The PDK used here is ASAP7 with modified .lib files: the timing, capacitance and power values were changed, while the .lef, .gds and wire RC files are unchanged. All results below are for the modified .lib, and differ from what the original PDK gives.

===== config.mk =====
export PLATFORM = asap7
export DESIGN_NAME = round_robin_encoder
export DESIGN_NICKNAME = d
export VERILOG_FILES = /design/src/rtl/round_robin_encoder_pkg.sv /design/src/rtl/round_robin_encoder_rr_pick.sv /design/src/rtl/round_robin_encoder.sv
export SDC_FILE = /design/constraint.sdc
export NUM_CORES = 1
export LEC_CHECK = 0
export BC_NLDM_LIB_FILES = /design/modified/asap7sc7p5t_AO_RVT_FF_nldm_211120.lib /design/modified/asap7sc7p5t_INVBUF_RVT_FF_nldm_220122.lib /design/modified/asap7sc7p5t_OA_RVT_FF_nldm_211120.lib /design/modified/asap7sc7p5t_SIMPLE_RVT_FF_nldm_211120.lib /design/modified/asap7sc7p5t_SEQ_RVT_FF_nldm_220123.lib
export CORE_MARGIN = 1.2
export CORE_UTILIZATION = 45
export CORNER = BC
export CTS_CLUSTER_SIZE = 20
export DETAILED_ROUTE_END_ITERATION = 16
export DONT_BUFFER_PORTS = 1
export SLEW_MARGIN = 5
export SYNTH_ARGS = -nofsm -noshare
export SYNTH_HDL_FRONTEND = slang
export SYNTH_SLANG_ARGS = --single-unit

===== constraint.sdc =====
# times in ps, capacitances in fF
create_clock -name clock -period 280 [get_ports clock]
set_clock_uncertainty 20 [all_clocks]
set_input_delay 14 -clock clock [delete_from_list [all_inputs] [get_ports clock]]
set_output_delay 14 -clock clock [all_outputs]
set_load 5 [all_outputs]

===== src/rtl/round_robin_encoder_pkg.sv =====
// Shared types and helpers for the round-robin encoder slice.
package round_robin_encoder_pkg;

    // Grant FSM: IDLE presents nothing, GRANT presents a latched index.
    typedef enum logic [0:0] {
        IDLE  = 1'b0,
        GRANT = 1'b1
    } rr_state_t;

    // Width of a binary index into a vector of w lines (at least one bit).
    function automatic int index_width(input int w);
        return (w > 1) ? $clog2(w) : 1;
    endfunction

endpackage


===== src/rtl/round_robin_encoder_rr_pick.sv =====
// Circular priority picker: first set bit of vector at or after start,
// wrapping past WIDTH-1 back to 0. Purely combinational.
module rr_pick
    import round_robin_encoder_pkg::*;
#(
    parameter int WIDTH = 8,
    localparam int IW = index_width(WIDTH)
) (
    input  logic [WIDTH-1:0] vector,
    input  logic [IW-1:0]    start,
    output logic             found,
    output logic [IW-1:0]    index
);

    // Scan offsets from farthest to nearest so the nearest hit wins.
    // The extra bit in pos lets start+offset exceed WIDTH before the
    // explicit wrap, which keeps non-power-of-two widths correct.
    always_comb begin
        logic [IW:0]   pos;
        logic [IW-1:0] sel;
        found = 1'b0;
        index = '0;
        pos   = '0;
        sel   = '0;
        for (int k = WIDTH - 1; k >= 0; k--) begin
            pos = {1'b0, start} + (IW + 1)'(k);
            if (pos >= (IW + 1)'(WIDTH)) begin
                pos = pos - (IW + 1)'(WIDTH);
            end
            sel = pos[IW-1:0];
            if (vector[sel]) begin
                found = 1'b1;
                index = sel;
            end
        end
    end

endmodule


===== src/rtl/round_robin_encoder.sv =====
// Round-robin request encoder: latches one requester at a time, holds the
// grant until ack, then rotates priority to the line after the granted one.
module round_robin_encoder
    import round_robin_encoder_pkg::*;
#(
    parameter int WIDTH = 8,
    localparam int IW = index_width(WIDTH)
) (
    input  logic             clock,
    input  logic             reset,
    input  logic [WIDTH-1:0] req,
    input  logic             ack,
    output logic             valid,
    output logic [IW-1:0]    index,
    output logic [WIDTH-1:0] onehot
);

    rr_state_t        state_reg;
    logic [IW-1:0]    ptr_reg;
    logic [IW-1:0]    index_reg;
    logic             valid_reg;

    logic [WIDTH-1:0] masked_req;
    logic [IW-1:0]    after_index;
    logic             idle_found;
    logic [IW-1:0]    idle_index;
    logic             ack_found;
    logic [IW-1:0]    ack_index;

    // Line following the current grant, wrapped explicitly.
    assign after_index = (index_reg == IW'(WIDTH - 1)) ? '0 : index_reg + IW'(1);

    // Requests with the currently granted line removed; used for the
    // back-to-back handoff so a lone requester must go through IDLE.
    generate
        for (genvar gi = 0; gi < WIDTH; gi++) begin : g_mask
            assign masked_req[gi] = req[gi] & (index_reg != IW'(gi));
        end
    endgenerate

    rr_pick #(.WIDTH(WIDTH)) u_pick_idle (
        .vector (req),
        .start  (ptr_reg),
        .found  (idle_found),
        .index  (idle_index)
    );

    rr_pick #(.WIDTH(WIDTH)) u_pick_ack (
        .vector (masked_req),
        .start  (after_index),
        .found  (ack_found),
        .index  (ack_index)
    );

    // Grant FSM with pointer rotation on ack; reset wins over everything.
    always_ff @(posedge clock) begin
        if (reset) begin
            state_reg <= IDLE;
            valid_reg <= 1'b0;
            index_reg <= '0;
            ptr_reg   <= '0;
        end else begin
            case (state_reg)
                IDLE: begin
                    if (idle_found) begin
                        index_reg <= idle_index;
                        state_reg <= GRANT;
                        valid_reg <= 1'b1;
                    end
                end
                GRANT: begin
                    if (ack) begin
                        ptr_reg <= after_index;
                        if (ack_found) begin
                            index_reg <= ack_index;
                        end else begin
                            state_reg <= IDLE;
                            valid_reg <= 1'b0;
                        end
                    end
                end
                default: begin
                    state_reg <= IDLE;
                    valid_reg <= 1'b0;
                end
            endcase
        end
    end

    // Outputs come only from registers or a decode of them.
    generate
        for (genvar gi = 0; gi < WIDTH; gi++) begin : g_onehot
            assign onehot[gi] = valid_reg & (index_reg == IW'(gi));
        end
    endgenerate

    assign valid = valid_reg;
    assign index = index_reg;

endmodule

===== asap7_excerpts/config.mk =====
# Some lines of asap7/config.mk
# A value set with ?= is a default, which the design's own settings replace.
export DONT_USE_CELLS          = *x1p*_ASAP7* *xp*_ASAP7*
export DONT_USE_CELLS          += SDF* ICG*
export IO_PLACER_H             ?= M4
export IO_PLACER_V             ?= M5
export MIN_ROUTING_LAYER       ?= M2
export MIN_CLK_ROUTING_LAYER   ?= M4
export MAX_ROUTING_LAYER       ?= M7

===== asap7_excerpts/tech.lef =====
# Some lines of asap7/lef/asap7_tech_1x_201209.lef
LAYER M1
  TYPE ROUTING ;
  DIRECTION VERTICAL ;
  PITCH 0.036 ;
  WIDTH 0.018 ;
END M1
LAYER M2
  TYPE ROUTING ;
  DIRECTION HORIZONTAL ;
  WIDTH 0.018 ;
  PITCH 0.045 0.036 ;
END M2
LAYER M3
  TYPE ROUTING ;
  DIRECTION VERTICAL ;
  PITCH 0.036 ;
  WIDTH 0.018 ;
END M3
LAYER M4
  TYPE ROUTING ;
  DIRECTION HORIZONTAL ;
  PITCH 0.048 ;
  WIDTH 0.024 ;
END M4
LAYER M5
  TYPE ROUTING ;
  DIRECTION VERTICAL ;
  PITCH 0.048 ;
  WIDTH 0.024 ;
END M5
LAYER M6
  TYPE ROUTING ;
  DIRECTION HORIZONTAL ;
  PITCH 0.064 ;
  WIDTH 0.032 ;
END M6
LAYER M7
  TYPE ROUTING ;
  DIRECTION VERTICAL ;
  PITCH 0.064 ;
  WIDTH 0.032 ;
  TYPE ROUTING ;
  DIRECTION VERTICAL ;
END M7
# Some lines of asap7/lef/asap7sc7p5t_28_R_1x_220121a.lef
SITE asap7sc7p5t
  CLASS CORE ;
  SIZE 0.054 BY 0.270 ;
END asap7sc7p5t

===== asap7_excerpts/setRC.tcl =====
# Some lines of asap7/setRC.tcl
# Resistance in kohm and capacitance in fF, per um of wire. Final timing uses extracted values instead.
set_layer_rc -layer M2 -resistance 4.62311E-02 -capacitance 1.84542E-01
set_layer_rc -layer M3 -resistance 3.63251E-02 -capacitance 1.53955E-01
set_layer_rc -layer M4 -resistance 2.03083E-02 -capacitance 1.89434E-01
set_layer_rc -layer M5 -resistance 1.93005E-02 -capacitance 1.71593E-01
set_layer_rc -layer M6 -resistance 1.18619E-02 -capacitance 1.76146E-01
set_layer_rc -layer M7 -resistance 1.25311E-02 -capacitance 1.47030E-01
set_wire_rc -signal -resistance 3.23151E-02 -capacitance 1.73323E-01
set_wire_rc -clock -resistance 5.13971E-02 -capacitance 1.44549E-01

===== asap7_excerpts/modified/cells.lib =====
/* modified .lib (not the original values) */
/* An excerpt, not the whole library; the values are the modified ones that the flow read. Cells:
   for some kinds of gate, the type with the most instances after synthesis (run 1). Some cells of
   the worst setup path after synthesis (run 1) are included. Some of that path's arcs have their
   delay table, with only the index points near the path's slews and loads. The other tables are
   samples, cut to their first index points. All files have the units and conditions of the first.
   Everything else is left out. */
/* /design/modified/asap7sc7p5t_AO_RVT_FF_nldm_211120.lib (modified) */
library (asap7sc7p5t_AO_RVT_FF_nldm_211120) {
  delay_model : table_lookup;
  capacitive_load_unit (1,ff);
  leakage_power_unit : "1pW";
  time_unit : "1ps";
  voltage_unit : "1V";
  nom_voltage : 0.77;
  lu_table_template (delay_template_7x7_x1) {
    variable_1 : input_net_transition;
    variable_2 : total_output_net_capacitance;
  }
  cell (AO21x1_ASAP7_75t_R) {
    area : 0.08748;
    leakage_power () {
      value : 73.8136;
    }
    pin (Y) {
      direction : output;
      function : "(A1 * A2) + (B)";
      timing () {
        related_pin : "A1";
        timing_sense : positive_unate;
        timing_type : combinational;
        cell_rise (delay_template_7x7_x1) {
          index_1 ("5, 10, 20");
          index_2 ("0.72, 1.44");
          values ( \
            "10.2136, 12.0977", \
            "10.9408, 12.8281", \
            "12.1449, 14.0667" \
          );
        }
      }
    }
    pin (A1) {
      direction : input;
      capacitance : 0.657208;
    }
    pin (A2) {
      direction : input;
      capacitance : 0.672223;
    }
    pin (B) {
      direction : input;
      capacitance : 0.672531;
    }
  }
}
/* /design/modified/asap7sc7p5t_INVBUF_RVT_FF_nldm_220122.lib (modified) */
library (asap7sc7p5t_INVBUF_RVT_FF_nldm_211120) {
  lu_table_template (delay_template_7x7_x1) {
    variable_1 : input_net_transition;
    variable_2 : total_output_net_capacitance;
  }
  cell (BUFx12f_ASAP7_75t_R) {
    area : 0.26244;
    pin (Y) {
      direction : output;
      function : "A";
      timing () {
        related_pin : "A";
        timing_sense : positive_unate;
        timing_type : combinational;
        cell_fall (delay_template_7x7_x1) {
          index_1 ("5, 10");
          index_2 ("5.76, 11.52, 23.04");
          values ( \
            "11.6394, 13.299, 16.0678", \
            "13.1621, 14.8228, 17.6127" \
          );
        }
      }
    }
    pin (A) {
      direction : input;
      capacitance : 3.79855;
    }
  }
  cell (BUFx2_ASAP7_75t_R) {
    area : 0.0729;
    leakage_power () {
      value : 99.1556;
    }
    pin (Y) {
      direction : output;
      function : "A";
    }
    pin (A) {
      direction : input;
      capacitance : 0.842481;
    }
  }
  cell (INVx1_ASAP7_75t_R) {
    area : 0.04374;
    leakage_power () {
      value : 29.6807;
    }
    pin (Y) {
      direction : output;
      function : "!A";
    }
    pin (A) {
      direction : input;
      capacitance : 0.929854;
    }
  }
  cell (INVx4_ASAP7_75t_R) {
    area : 0.08748;
    pin (Y) {
      direction : output;
      function : "!A";
      timing () {
        related_pin : "A";
        timing_sense : negative_unate;
        timing_type : combinational;
        cell_fall (delay_template_7x7_x1) {
          index_1 ("10, 20");
          index_2 ("2.88, 5.76");
          values ( \
            "5.16264, 7.12586", \
            "6.48839, 9.04939" \
          );
        }
      }
    }
    pin (A) {
      direction : input;
      capacitance : 3.52689;
    }
  }
}
/* /design/modified/asap7sc7p5t_OA_RVT_FF_nldm_211120.lib (modified) */
library (asap7sc7p5t_OA_RVT_FF_nldm_211120) {
  lu_table_template (delay_template_7x7_x1) {
    variable_1 : input_net_transition;
    variable_2 : total_output_net_capacitance;
  }
  power_lut_template (power_template_7x7_x1) {
    variable_1 : input_transition_time;
    variable_2 : total_output_net_capacitance;
  }
  cell (OA211x2_ASAP7_75t_R) {
    area : 0.11664;
    leakage_power () {
      value : 86.7973;
    }
    pin (Y) {
      direction : output;
      function : "(A1 * B * C) + (A2 * B * C)";
      internal_power () {
        related_pin : "C";
        when : "(!A1 * A2 * B)";
        rise_power (power_template_7x7_x1) {
          index_1 ("5, 10");
          index_2 ("1.44, 2.88, 5.76");
          values ( \
            "0.234615, 0.240748, 0.250188", \
            "0.232439, 0.238365, 0.247886" \
          );
        }
      }
    }
    pin (A1) {
      direction : input;
      capacitance : 0.573636;
    }
    pin (A2) {
      direction : input;
      capacitance : 0.604644;
    }
    pin (B) {
      direction : input;
      capacitance : 0.463238;
    }
    pin (C) {
      direction : input;
      capacitance : 0.474097;
    }
  }
  cell (OAI21x1_ASAP7_75t_R) {
    area : 0.11664;
    pin (Y) {
      direction : output;
      function : "(!A1 * !A2) + (!B)";
      timing () {
        related_pin : "A2";
        timing_sense : negative_unate;
        timing_type : combinational;
        cell_rise (delay_template_7x7_x1) {
          index_1 ("5, 10");
          index_2 ("0.72, 1.44");
          values ( \
            "7.24137, 9.02538", \
            "8.35709, 10.1664" \
          );
        }
      }
    }
    pin (A1) {
      direction : input;
      capacitance : 1.31356;
    }
    pin (A2) {
      direction : input;
      capacitance : 1.14366;
    }
    pin (B) {
      direction : input;
      capacitance : 1.46162;
    }
  }
}
/* /design/modified/asap7sc7p5t_SIMPLE_RVT_FF_nldm_211120.lib (modified) */
library (asap7sc7p5t_SIMPLE_RVT_FF_nldm_250407) {
  lu_table_template (delay_template_7x7) {
    variable_1 : input_net_transition;
    variable_2 : total_output_net_capacitance;
  }
  power_lut_template (power_template_7x7) {
    variable_1 : input_transition_time;
    variable_2 : total_output_net_capacitance;
  }
  cell (AND2x2_ASAP7_75t_R) {
    area : 0.08748;
    cell_leakage_power : 96.8729;
    leakage_power () {
      value : 96.8729;
    }
    pin (Y) {
      direction : output;
      function : "(A * B)";
    }
    pin (A) {
      direction : input;
      capacitance : 0.599459;
    }
    pin (B) {
      direction : input;
      capacitance : 0.611632;
    }
  }
  cell (AND4x2_ASAP7_75t_R) {
    area : 0.11664;
    pin (Y) {
      direction : output;
      function : "(A * B * C * D)";
      timing () {
        related_pin : "B";
        timing_sense : positive_unate;
        timing_type : combinational;
        cell_fall (delay_template_7x7) {
          index_1 ("5, 10");
          index_2 ("1.44, 2.88");
          values ( \
            "7.97826, 9.31222", \
            "9.06589, 10.4017" \
          );
        }
      }
    }
    pin (A) {
      direction : input;
      capacitance : 0.696259;
    }
    pin (B) {
      direction : input;
      capacitance : 0.650461;
    }
    pin (C) {
      direction : input;
      capacitance : 0.648049;
    }
    pin (D) {
      direction : input;
      capacitance : 0.666844;
    }
  }
  cell (NAND2x1_ASAP7_75t_R) {
    area : 0.08748;
    cell_leakage_power : 88.3576;
    leakage_power () {
      value : 88.3576;
    }
    pin (Y) {
      direction : output;
      function : "(!A) + (!B)";
      timing () {
        related_pin : "A";
        timing_sense : negative_unate;
        timing_type : combinational;
        cell_rise (delay_template_7x7) {
          index_1 ("5, 10, 20");
          index_2 ("0.72, 1.44");
          values ( \
            "7.52229, 9.46448", \
            "9.11216, 11.066", \
            "11.9255, 14.2502" \
          );
        }
      }
      internal_power () {
        related_pin : "B";
        rise_power (power_template_7x7) {
          index_1 ("5, 10, 20");
          index_2 ("0.72, 1.44");
          values ( \
            "0.256402, 0.28033", \
            "0.233854, 0.254614", \
            "0.225882, 0.238302" \
          );
        }
      }
    }
    pin (A) {
      direction : input;
      capacitance : 1.52136;
    }
    pin (B) {
      direction : input;
      capacitance : 1.52358;
    }
  }
  cell (NOR2x1_ASAP7_75t_R) {
    area : 0.08748;
    cell_leakage_power : 53.6713;
    leakage_power () {
      value : 53.6713;
    }
    pin (Y) {
      direction : output;
      function : "(!A * !B)";
      timing () {
        related_pin : "A";
        timing_sense : negative_unate;
        timing_type : combinational;
        cell_rise (delay_template_7x7) {
          index_1 ("5, 10, 20");
          index_2 ("0.72, 1.44, 2.88");
          values ( \
            "6.24663, 7.9858, 11.3874", \
            "7.36866, 9.16334, 12.5819", \
            "8.8142, 10.9539, 14.7526" \
          );
        }
      }
    }
    pin (A) {
      direction : input;
      capacitance : 1.45985;
    }
    pin (B) {
      direction : input;
      capacitance : 1.47961;
    }
  }
  cell (OR3x1_ASAP7_75t_R) {
    area : 0.08748;
    cell_leakage_power : 51.6928;
    leakage_power () {
      value : 51.6928;
    }
    pin (Y) {
      direction : output;
      function : "(A) + (B) + (C)";
      internal_power () {
        related_pin : "C";
        rise_power (power_template_7x7) {
          index_1 ("5, 10, 20");
          index_2 ("0.72, 1.44, 2.88");
          values ( \
            "0.366617, 0.378615, 0.388462", \
            "0.357491, 0.367031, 0.37833", \
            "0.348929, 0.35746, 0.367975" \
          );
        }
      }
    }
    pin (A) {
      direction : input;
      capacitance : 0.895562;
    }
    pin (B) {
      direction : input;
      capacitance : 0.840066;
    }
    pin (C) {
      direction : input;
      capacitance : 0.885387;
    }
  }
  cell (OR5x1_ASAP7_75t_R) {
    area : 0.11664;
    pin (Y) {
      direction : output;
      function : "(A) + (B) + (C) + (D) + (E)";
      timing () {
        related_pin : "B";
        timing_sense : positive_unate;
        timing_type : combinational;
        cell_fall (delay_template_7x7) {
          index_1 ("5, 10, 20");
          index_2 ("0.72, 1.44, 2.88");
          values ( \
            "17.9523, 20.0189, 23.3628", \
            "18.574, 20.6347, 23.9848", \
            "19.9196, 21.9821, 25.323" \
          );
        }
      }
    }
    pin (A) {
      direction : input;
      capacitance : 0.777256;
    }
    pin (B) {
      direction : input;
      capacitance : 0.715795;
    }
    pin (C) {
      direction : input;
      capacitance : 0.713049;
    }
    pin (D) {
      direction : input;
      capacitance : 0.713606;
    }
    pin (E) {
      direction : input;
      capacitance : 0.769459;
    }
  }
  cell (XNOR2x2_ASAP7_75t_R) {
    area : 0.16038;
    cell_leakage_power : 182.151;
    leakage_power () {
      value : 182.151;
    }
    pin (Y) {
      direction : output;
      function : "(A * B) + (!A * !B)";
      timing () {
        related_pin : "A";
        timing_sense : non_unate;
        timing_type : combinational;
        cell_rise (delay_template_7x7) {
          index_1 ("5, 10");
          index_2 ("1.44, 2.88, 5.76");
          values ( \
            "23.8456, 26.4531, 31.1345", \
            "25.1743, 27.788, 32.4647" \
          );
        }
      }
    }
    pin (A) {
      direction : input;
      capacitance : 1.19046;
    }
    pin (B) {
      direction : input;
      capacitance : 1.11577;
    }
  }
}
/* /design/modified/asap7sc7p5t_SEQ_RVT_FF_nldm_220123.lib (modified) */
library (asap7sc7p5t_SEQ_RVT_FF_nldm_220123) {
  lu_table_template (delay_template_7x7) {
    variable_1 : input_net_transition;
    variable_2 : total_output_net_capacitance;
  }
  cell (DFFHQNx1_ASAP7_75t_R) {
    area : 0.2916;
    leakage_power () {
      value : 217.005;
    }
    pin (QN) {
      direction : output;
      function : "IQN";
      timing () {
        related_pin : "CLK";
        timing_sense : non_unate;
        timing_type : rising_edge;
        cell_rise (delay_template_7x7) {
          index_1 ("5, 10");
          index_2 ("1.44, 2.88, 5.76");
          values ( \
            "24.4769, 28.0717, 34.0887", \
            "25.4887, 29.0877, 35.1181" \
          );
        }
      }
    }
    pin (CLK) {
      direction : input;
      capacitance : 0.652512;
    }
    pin (D) {
      direction : input;
      capacitance : 0.776687;
    }
    ff (IQN,IQNN) {
      clocked_on : "CLK";
      next_state : "!D";
    }
  }
}

Results with the modified .lib:
-- Word level (Yosys, flattened, before mapping)
Cells that the tools add are included.
- $add $sub $neg: 31
- order comparisons: 32
- eq/ne operators: 18
- muxes and demuxes: 93
- bitwise logic cells: 17
- reductions and logical operators: 5
- operator list (kind ; number):
    $mux 3 ; 36
    $lt 3x4->1 const B ; 16
    $ge 4x4->1 const B ; 14
    $bmux 1 s3 ; 16
    $sub 3x1->3 const B ; 16
    $mux 1 ; 38
    $add 3x3->4 const B ; 8
    $add 3x2->4 const B ; 4
    $and 1x1->1 ; 16
    $eq 3x3->1 const B ; 4
    $ne 3x3->1 const B ; 4
    $add 3x1->4 const B ; 2
    $ge 3x4->1 const B ; 2
    $eq 3x2->1 const B ; 2
    $ne 2x2->1 const B ; 3
    $ne 3x2->1 const B ; 2
    $pmux 3 s2 ; 1
    $reduce_and 3->1 ; 2
    $pmux 1 s2 ; 2
    $add 3x1->3 const B ; 1
    $eq 3x1->1 const B ; 1
    $logic_not 3->1 ; 1
    $ne 3x1->1 const B ; 1
    $reduce_bool 3->1 ; 1
    3 further kinds ; 3
- flip-flop bits (word level): 8
- output and inout port bits: 12

-- Logic depth before layout (Yosys ltp)
Gate-level depths: netlist (run 1).
- depth in word-level cells: 18
- gate-level depth with buffers: 10
- mapped depth without buffers: 8

-- Cells and area by module
From an unflattened synthesis (run 1), not the netlist that was laid out.
- cell total of the unflattened synthesis: 318
- area, all modules: 34.030 µm²
- modules (own cells, without submodules) (module ; times used ; cells each ; area each (µm²) ; seq. area each (µm²)):
    rr_pick ; 2 ; 122 ; 12.758 ; 0.000
    round_robin_encoder ; 1 ; 74 ; 8.515 ; 2.333

-- Worst setup path after synthesis (run 1)
No wires, ideal clock.
- path kind: flip-flop to flip-flop
- start: reg index_reg[0], in the netlist index[0]
- end: reg index_reg[1], in the netlist index[1]
- arrival time: 192.1 ps
- setup slack: 57.8 ps
- stages on the path, launching flop included: 11
- period minus slack after synthesis: 222.2 ps
- path through: DFFHQNx1 BUFx6f INVx4 BUFx12f OA211x2 OA22x2 OA211x2 AND4x2 OA21x2 OR5x1 OAI21x1
- word-level cells in the longest chain between the ends: 18
- elaborated cells on any way between the ends: 87
- classes of those cells: 16 x add/sub; 8 x order compare; 9 x eq/ne; 44 x mux; 8 x bitwise; 2 x reduce/logical
- RTL lines (what ; line ; text):
    from (decl) ; round_robin_encoder.sv:20 ; logic [IW-1:0] index_reg;
    from (signal assigned) ; round_robin_encoder.sv:66 ; index_reg <= idle_index;
    from (signal assigned) ; round_robin_encoder.sv:75 ; index_reg <= ack_index;
    $add 3x1->3 or $eq 3x3->1 (tied branches) ; round_robin_encoder.sv:31 ; assign after_index = (index_reg == IW'(WIDTH - 1)) ? '0 : index_reg + IW'(1);
    $mux 3 ; round_robin_encoder.sv:31 ;
    $add 3x3->4 ; round_robin_encoder_rr_pick.sv:26 ; pos = {1'b0, start} + (IW + 1)'(k);
    $ge 4x4->1 or $sub 3x1->3 (tied branches) ; round_robin_encoder_rr_pick.sv:27, round_robin_encoder_rr_pick.sv:28 ;
    $mux 3 ; round_robin_encoder_rr_pick.sv:27 ; if (pos >= (IW + 1)'(WIDTH)) begin
    $bmux 1 s3 ; round_robin_encoder_rr_pick.sv:31 ; if (vector[sel]) begin
    $mux 1 (not written as such) ; round_robin_encoder_rr_pick.sv:31 ;
    $mux 3 (8 in series) ; round_robin_encoder_rr_pick.sv:31 ;
    $mux 3 ; round_robin_encoder.sv:74 ; if (ack_found) begin
    $mux 3 ; round_robin_encoder.sv:72 ; if (ack) begin
    $pmux 3 s2 ; round_robin_encoder.sv:63 ; case (state_reg)
Several ways; a longest one is shown, not always the timed one. The select of a mux whose other input is x is not followed.
A chain may end at the register's enable or synchronous reset.

-- Final worst setup path (run 1)
- start: reg index_reg[1], in the netlist index[1]
- end: reg index_reg[2], in the netlist index[2]
The elaborated chain is that of the path after synthesis.

-- Cells and area after synthesis (run 1), for the excerpt's cell types
- instances and area (library cell ; number ; area (µm²)):
    OA211x2 ; 45 ; 5.249
    NAND2x1 ; 36 ; 3.149
    OR3x1 ; 30 ; 2.624
    INVx1 ; 20 ; 0.875
    AO21x1 ; 19 ; 1.662
    AND2x2 ; 15 ; 1.312
    XNOR2x2 ; 10 ; 1.604
    OAI21x1 ; 10 ; 1.166
    DFFHQNx1 ; 8 ; 2.333
    NOR2x1 ; 8 ; 0.700
    BUFx2 ; 8 ; 0.583
    OR5x1 ; 2 ; 0.233
    BUFx12f ; 1 ; 0.262
    AND4x2 ; 1 ; 0.117
    INVx4 ; 1 ; 0.087
    types not in the excerpt (20) ; 80 ; 9.477
    total ; 294 ; 31.434

-- Slew, load and delay along the worst setup path after synthesis (run 1)
No wires, ideal clock.
- path kind: flip-flop to flip-flop
- clock arrival at the launching flip-flop: 0.0 ps
- arcs (library cell ; arc ; transitions ; input slew (ps) ; load capacitance (fF) ; cell delay (ps) ; arrival at the output (ps)):
    DFFHQNx1 ; CLK to QN ; rise to rise ; 0.0 ; 1.95 ; 24.7 ; 24.7
    BUFx6f ; A to Y ; rise to rise ; 13.5 ; 13.29 ; 18.1 ; 42.8
    INVx4 ; A to Y ; rise to fall ; 16.0 ; 4.26 ; 7.1 ; 49.9
    BUFx12f ; A to Y ; fall to fall ; 8.4 ; 10.65 ; 14.1 ; 64.0
    OA211x2 ; C to Y ; fall to fall ; 8.5 ; 2.31 ; 28.5 ; 92.5
    OA22x2 ; A2 to Y ; fall to fall ; 12.8 ; 0.47 ; 17.2 ; 109.6
    OA211x2 ; C to Y ; fall to fall ; 6.0 ; 0.64 ; 24.5 ; 134.2
    AND4x2 ; B to Y ; fall to fall ; 8.8 ; 2.57 ; 9.8 ; 144.0
    OA21x2 ; A1 to Y ; fall to fall ; 6.0 ; 3.57 ; 19.6 ; 163.7
    OR5x1 ; B to Y ; fall to fall ; 12.8 ; 1.14 ; 20.2 ; 183.8
    OAI21x1 ; A2 to Y ; fall to rise ; 8.9 ; 0.78 ; 8.3 ; 192.1
- arrival time: 192.1 ps
- data required time: 249.9 ps
- setup slack: 57.8 ps

Results with the modified .lib:
==> reports/metrics.cfg, run 1 <==
[sta]
slew_headroom_pct=72.5
min_period_ps=263
fin_setup_tns_ps=0
tightest_slew_ps=88.0
fmax_mhz=3800
finalCritPeriodShare_pct=93.9
slew_violations=0
rsz0062_at_grt=no
setup_viol=0
hold_viol=0
worst_hold_slack_ps=1.60

[drt]
drcViolationCount=0
drt_iter0_drc=67
routed_via_density=7.97
vias=2831
drt_wl_total_microns=741
wl_per_cell_microns=2.09
dr.pass1.iters=4
antenna_left=0

[hold_path]
hp-class=input port to flip-flop
worst_hold_startpoint=ack

[grt]
grt_pass1_wl_microns=1160
grt_pass1_vias=2416
grt_overflow=0
grt_use_total_pct=7.70
grt_max_degree=37

[critical_path]
required_ps=285
crit_type=flip-flop to flip-flop
r2r_start=index[1]
arrival_ps=267
crit_path_max_fanout=19
start_kind=flip-flop
crit_start=index[1]
cp-end-kind=flip-flop

[clock_network]
clock_latency_ps=28
root_buffer=BUFx2
cts_max_path_buffers=2
clk_pin_slew_worst_paths_ps=12
cts_max_level=1
cts_resized=0
numCtsBuffers=3
cts_tree=done
postCtsHoldBufs=7
cts_sinks=8
cts_setup_buffers=0

[final_layout]
nets=308
final_util_pct=49.2
drive_gt1_share_pct=40.7
area_growth_syn_to_layout_pct=4.83
antenna_cells=0

[synthesis]
synth_common_cells=OA211x2, NAND2x1, OR3x1
synth_top_area_share_pct=16.7
synth.most_common_cell=OA211x2
synth_seq_area_share_pct=7.42
synth.distinct_cells=35
yosys_most_used_dff=DFFHQNx1
ys_warn_count=1
syn_avg_cell_area_sq_um=0.107
yosys.area.top_type=OA211x2
synth_area_leaders=OA211x2, NAND2x1, OR3x1
synth_seq_cells=8
async_flop_share_pct=0
syn_area_sq_um=31.4
syn_nets=305
syn-instance-count=294

[die]
die-area_sq_um=116
pin_count=23
die_width_microns=10.8
start_util_pct=47.0
die_h_microns=10.8
rows=30
core_sq_um=66.9

[placement]
gp_congestion=0.587
portBuffers=0
hpwlAfterDp_microns=598

[power]
vdd_drop_max_v=0.00460
power_density_nw_per_um2=23000
finalPower_w=0.000758
p_leak_nw=21.3

[outcome]
status=finished, final reports clean

[run]
drv_cap=0

-- stage by stage --
step | area (sq um) | std cells | worst slack, ps
3_3_place_gp | 32.2 | 345 | 29.2
5_1_grt | 33.0 | 355 | 14.2
3_5_place_dp | 32.2 | 345 | 26.6
4_1_cts | 33.0 | 355 | 22.3
6_report | 33.0 | 355 | 17.2
2_1_floorplan | 31.4 | 294 | 57.8
-- worst max-delay path: stages (launching register included) --
cell	delay, ps
DFFHQNx1	45
BUFx6f	26
BUFx3	24
OA211x2	27
OR3x1	21
OA21x2	17
AO21x1	13
OA211x2	23
AND4x1	10
AOI211x1	9
BUFx2	14
-- layout make-up --
| class | count | area, sq um |
|---|---|---|
| Tap cell | 60 | 1.75 |
| Inverter | 22 | 1.02 |
| Multi-Input combinational cell | 247 | 26.3 |
| Clock buffer | 3 | 0.219 |
| Sequential cell | 8 | 2.33 |
| Timing Repair Buffer | 15 | 1.33 |
| Fill cell | 386 | 34.0 |
-- where the power goes --
| group | internal (W) | switching (W) |
|---|---|---|
| clock | 0.0000190 | 0.0000176 |
| combinational | 0.000288 | 0.000364 |
| sequential | 0.0000428 | 0.0000274 |
| total | 0.000349 | 0.000408 |
-- per-layer routing --
| metal | wire (microns) | vias to the layer above | GRT usage (%) |
|---|---|---|---|
| M1 | - | 1100 | - |
| M5 | 7 | 0 | 0.925 |
| M2 | 300 | 1551 | 18.8 |
| M7 | 0 | - | 0 |
| M3 | 351 | 164 | 15.4 |
| M4 | 81 | 16 | 1.78 |
| M6 | 0 | 0 | 0 |
-- path summary, 6_finish.rpt --
kind	endpoint	slack [ps]	cells past startpoint
setup / recovery	index[2]	17	10
hold reg to reg	valid	19	2
hold / removal	state_reg	2	4
setup reg to reg	index[2]	17	10
-- cell families after synthesis --
| logic type | synth area share, % |
|---|---|
| flip-flops | 7.42 |
| AND/OR/NAND/NOR | 37.9 |
| AO/OA/AOI/OAI | 40.1 |
| buffers and inverters | 8.91 |
| XOR/XNOR | 5.61 |
-- cell usage in the layout (no fill, tap or decap), types with 2 or more instances in the layout --
cell type,n
OA211x2,45
NAND2x1,36
OR3x1,30
INVx1,20
AO21x1,19
AND2x2,15
OA21x2,13
OR2x2,11
AND4x1,10
XNOR2x2,10
OAI21x1,10
BUFx2,10
AND3x1,9
NOR2x1,8
DFFHQNx1,8
AO221x1,6
BUFx3,6
NOR3x1,3
AOI211x1,3
OA22x2,2
AO31x2,2
AO22x1,2
NAND3x1,2
AOI21x1,2
OR5x1,2
AOI221x1,2
BUFx6f,2
Power figures use the tool's default switching activity.
==> run 2: changes to the inputs <==
--- a/config.mk
+++ b/config.mk
@@ -6,12 +6,15 @@
 export NUM_CORES = 1
 export LEC_CHECK = 0
 export BC_NLDM_LIB_FILES = /design/modified/asap7sc7p5t_AO_RVT_FF_nldm_211120.lib /design/modified/asap7sc7p5t_INVBUF_RVT_FF_nldm_220122.lib /design/modified/asap7sc7p5t_OA_RVT_FF_nldm_211120.lib /design/modified/asap7sc7p5t_SIMPLE_RVT_FF_nldm_211120.lib /design/modified/asap7sc7p5t_SEQ_RVT_FF_nldm_220123.lib
+export CELL_PAD_IN_SITES_DETAIL_PLACEMENT = 0
+export CELL_PAD_IN_SITES_GLOBAL_PLACEMENT = 1
 export CORE_MARGIN = 1.2
 export CORE_UTILIZATION = 45
 export CORNER = BC
 export CTS_CLUSTER_SIZE = 20
 export DETAILED_ROUTE_END_ITERATION = 16
 export DONT_BUFFER_PORTS = 1
+export PLACE_DENSITY_LB_ADDON = 0.1
 export SLEW_MARGIN = 5
 export SYNTH_ARGS = -nofsm -noshare
 export SYNTH_HDL_FRONTEND = slang
Results with the modified .lib:
==> reports/metrics.cfg, run 2 (same netlist as run 1, synthesis figures left out) <==
[outcome]
status=finished, final reports clean

[final_layout]
multiInputGateArea_sq_um=26.3
drive_gt1_share_pct=40.7
area_growth_syn_to_layout_pct=5.20
seqCellArea_sq_um=2.33
fillers=410
nets=308
final_common_cell=OA211x2
layoutNonFillerInstCount=355
final_cell_mix=OA211x2, NAND2x1, OR3x1, INVx1, AO21x1
antenna_cells=0

[sta]
fin_setup_tns_ps=0
slew_headroom_pct=72.9
setup_viol=0
hold_viol=0
rsz0062_at_grt=no
fmax_mhz=3870
min_period_ps=259
tightest_slew_ps=86.7
slew_violations=0
finalCritPeriodShare_pct=92.4

[drt]
drt_wl_total_microns=761
routed_via_density=7.86
m3_wirelength_microns=361
wl_per_cell_microns=2.14
wl_m2_microns=316
drcViolationCount=0
antenna_left=0
dr.pass1.iters=4
vias=2792
drt_iter0_drc=129
wl_m4_microns=79

[power]
vdd_drop_max_v=0.00458
power_density_nw_per_um2=23100
p_leak_nw=21.6

[critical_path]
crit_type=flip-flop to flip-flop
required_ps=287
cp-end-kind=flip-flop
crit_path_max_fanout=17
worstPathCellList=BUFx6f, NOR2x1, XNOR2x2, OR3x1, NAND3x1, AO21x1, OA211x2, AND4x1, AOI211x1, BUFx2
cpMaxStageDelayCell=DFFHQNx1
max_stage_delay_ps=39
arrival_ps=266
start_kind=flip-flop

[placement]
hpwlAfterDp_microns=627
portBuffers=0
gp_congestion=0.562
dp.cells=345

[clock_network]
clock_latency_ps=29
cts_sinks=8
cts_tree=done
root_buffer=BUFx2
cts_max_level=1
cts_max_path_buffers=2
cts_setup_buffers=0
clk_pin_slew_worst_paths_ps=13
cts_resized=0
numCtsBuffers=3

[grt]
grt_pass1_vias=2455
grt_use_total_pct=7.99
grt_overflow=0
grt_max_degree=21
grt_pass1_wl_microns=1190

[run]
drv_cap=0

[die]
die_width_microns=10.8
start_util_pct=47.0
core_sq_um=66.9
rows=30
pin_count=23
die_h_microns=10.8
die-area_sq_um=116

[hold_path]
hp-class=input port to flip-flop

run 2: path summary, 6_finish.rpt:
kind / startpoint / endpoint / slack [ps] / cells past startpoint
setup / recovery: index[0] / index[2] / 21 / 10
hold / removal: ack / state_reg / 1 / 4
setup reg to reg: index[0] / index[2] / 21 / 10
hold reg to reg: valid / valid / 20 / 2
run 2: layout make-up:
| type | count | area share [%] |
|---|---|---|
| Clock buffer | 3 | 0.661 |
| Tap cell | 60 | 5.29 |
| Sequential cell | 8 | 7.05 |
| Inverter | 22 | 3.09 |
| Timing Repair Buffer | 15 | 4.37 |
| Multi-Input combinational cell | 247 | 79.5 |
run 2: power breakdown:
| part | switching [W] | total [W] | leakage, nW | internal [W] |
|---|---|---|---|---|
| Sequential | 0.0000257 | 0.0000685 | 1.84 | 0.0000428 |
| Combinational | 0.000368 | 0.000658 | 19.6 | 0.000290 |
| Clock | 0.0000184 | 0.0000375 | 0.149 | 0.0000191 |
run 2: critical path: cells and delay by family (launching register included):
kind,cells,cell delay [ps]
compound gates,3,37
xor+xnor,1,39
buf+inv,2,41
flops,1,39
simple gates,4,71
run 2: repair_timing:
| item | CTS | global route |
|---|---|---|
| hold buffers | 7 | 0 |
| setup endpoints to repair | 0 | 0 |
| endpoints found under the hold margin | 8 | 0 |
run 2: through the flow:
step	worst slack, ps	utilization, %	instance area [sq um]	hold WS (ps)	power (W)
4_1_cts	26.8	49.4	33.1	0.655	0.000761
6_report	21.3	49.4	33.1	1.26	0.000764
5_1_grt	18.0	49.4	33.1	1.58	0.000791
3_3_place_gp	27.9	48.3	32.3	-7.32	0.000720
2_1_floorplan	57.8	-	31.4	-8.19	0.000686
3_5_place_dp	30.0	48.3	32.3	-7.21	0.000719
run 2: routing by layer:
metal | up-vias | share of wire, % | track usage, %
M7 | - | 0 | 0
M6 | 0 | 0 | 0
M4 | 8 | 10 | 1.85
M5 | 0 | 0.53 | 0.888
M3 | 155 | 47 | 15.9
M2 | 1529 | 42 | 19.7
M1 | 1100 | - | -
==> run 3: changes to the inputs <==
--- a/config.mk
+++ b/config.mk
@@ -6,10 +6,11 @@
 export NUM_CORES = 1
 export LEC_CHECK = 0
 export BC_NLDM_LIB_FILES = /design/modified/asap7sc7p5t_AO_RVT_FF_nldm_211120.lib /design/modified/asap7sc7p5t_INVBUF_RVT_FF_nldm_220122.lib /design/modified/asap7sc7p5t_OA_RVT_FF_nldm_211120.lib /design/modified/asap7sc7p5t_SIMPLE_RVT_FF_nldm_211120.lib /design/modified/asap7sc7p5t_SEQ_RVT_FF_nldm_220123.lib
-export CELL_PAD_IN_SITES_DETAIL_PLACEMENT = 0
-export CELL_PAD_IN_SITES_GLOBAL_PLACEMENT = 1
+export CELL_PAD_IN_SITES_DETAIL_PLACEMENT = 1
+export CELL_PAD_IN_SITES_GLOBAL_PLACEMENT = 2
+export CORE_ASPECT_RATIO = 1.5
 export CORE_MARGIN = 1.2
-export CORE_UTILIZATION = 45
+export CORE_UTILIZATION = 40
 export CORNER = BC
 export CTS_CLUSTER_SIZE = 20
 export DETAILED_ROUTE_END_ITERATION = 16
Results with the modified .lib:
==> reports/metrics.cfg, run 3 (same netlist as run 1, synthesis figures left out) <==
[outcome]
status=finished, final reports clean

[sta]
setup_viol=0
slew_headroom_pct=73.2
worst_hold_slack_ps=1.32
slew_violations=0
finalCritPeriodShare_pct=88.3
rsz0062_at_grt=no
tightest_slew_ps=85.7
fmax_mhz=4040
fin_setup_tns_ps=0
min_period_ps=247
hold_viol=0
setup_slack_ps=32.6

[placement]
portBuffers=0
dp.cells=362
gp_congestion=0.574
dp_slack_ps=34.8
hpwlAfterDp_microns=707

[clock_network]
clock_latency_ps=29
cts_sinks=8
root_buffer=BUFx2
cts_tree=done
numCtsBuffers=3
cts_max_path_buffers=2
cts_max_level=1
cts_resized=0
clk_pin_slew_worst_paths_ps=12

[hold_path]
hp-class=input port to flip-flop
worst_hold_startpoint=ack

[final_layout]
area_growth_syn_to_layout_pct=6.22
final_cell_mix=OA211x2, NAND2x1, OR3x1, INVx1, AO21x1
antenna_cells=0
fillers=578
nets=307
final_common_cell=OA211x2
drive_gt1_share_pct=40.5
layoutNonFillerInstCount=372

[run]
drv_cap=0

[power]
power_switching_w=0.000417
power_frac_comb_pct=86.3
power_density_nw_per_um2=22900
p_leak_nw=21.2
p_int_w=0.000347
vdd_drop_max_v=0.00424
finalPower_w=0.000763
switching_share_pct=54.6
seqPwrFrac_pct=8.8
pwr-share-clk_pct=4.9

[critical_path]
crit_start=ptr_reg[0]
r2r_slack_ps=33
crit_path_max_fanout=28
crit_type=flip-flop to flip-flop
start_kind=flip-flop
r2r_start=ptr_reg[0]
required_ps=286
arrival_ps=254
cp-end-kind=flip-flop

[grt]
grt_overflow=0
grt_pass1_wl_microns=1330
grt_pass1_vias=2609
grt_use_total_pct=8.14
grt_max_degree=29

[drt]
routed_via_density=7.44
dr.pass1.iters=4
wl_m2_microns=301
drt_wl_total_microns=852
wl_per_cell_microns=2.29
drcViolationCount=0
antenna_left=0
drt_iter0_drc=26
wl_m4_microns=38
vias=2767
m3_wirelength_microns=475

[die]
rows=39
die_width_microns=9.64
die-area_sq_um=128
start_util_pct=41.6
pin_count=23
die_h_microns=13.3
core_sq_um=75.6

run 3: cell types whose count changed in the layout (fill, tap and decap cells not counted), sizes merged:
cell	change
BUF	-1
run 3: per-layer routing:
layer | GRT usage (%) | share of wire [%] | vias up
M1 | - | - | 1098
M2 | 16.0 | 35 | 1547
M3 | 19.2 | 56 | 100
M4 | 1.18 | 4.5 | 22
M5 | 2.21 | 4.2 | 0
M6 | 0 | 0 | 0
M7 | 0 | 0 | -
run 3: critical path, cell delays in order, from the launching register on:
cell	delay, ps
DFFHQNx1	41
BUFx6f	25
NAND2x1	10
OA211x2	28
OR3x1	23
OA21x2	17
OA211x2	27
OAI21x1	10
AND4x1	15
AOI211x1	7
BUFx2	15
run 3: area by class of cell:
type / count / area (sq um) / area share, %
Sequential cell: 8 / 2.33 / 6.99
Inverter: 22 / 1.02 / 3.06
Multi-Input combinational cell: 247 / 26.3 / 78.8
Tap cell: 78 / 2.27 / 6.81
Timing Repair Buffer: 14 / 1.24 / 3.71
Clock buffer: 3 / 0.219 / 0.655
run 3: worst paths after layout:
check,cells past startpoint,end
worst max-delay path,10,index[2]
worst min-delay path,4,state_reg
worst max register to register,10,index[2]
worst min register to register,2,valid
run 3: timing repair:
| action | 4_1_cts | 5_1_grt |
|---|---|---|
| setup buffers | 0 | 0 |
| hold endpoints to repair | 8 | 0 |
| hold buffers | 7 | 0 |
run 3: metrics by stage:
step           instance area, sq um  util, %
2_1_floorplan                  31.4        -
3_3_place_gp                   32.7     43.2
3_5_place_dp                   32.7     43.2
4_1_cts                        33.4     44.1
5_1_grt                        33.4     44.1
6_report                       33.4     44.1
run 3: power groups by stage:
| stage | sequential [W] | combinational, W | clock [W] |
|---|---|---|---|
| floorplan | 0.0000506 | 0.000636 | 0 |
| global placement | 0.0000687 | 0.000651 | 0 |
| detailed placement | 0.0000686 | 0.000651 | 0 |
| CTS | 0.0000677 | 0.000657 | 0.0000369 |
| global route | 0.0000689 | 0.000685 | 0.0000387 |
| finish | 0.0000674 | 0.000658 | 0.0000374 |
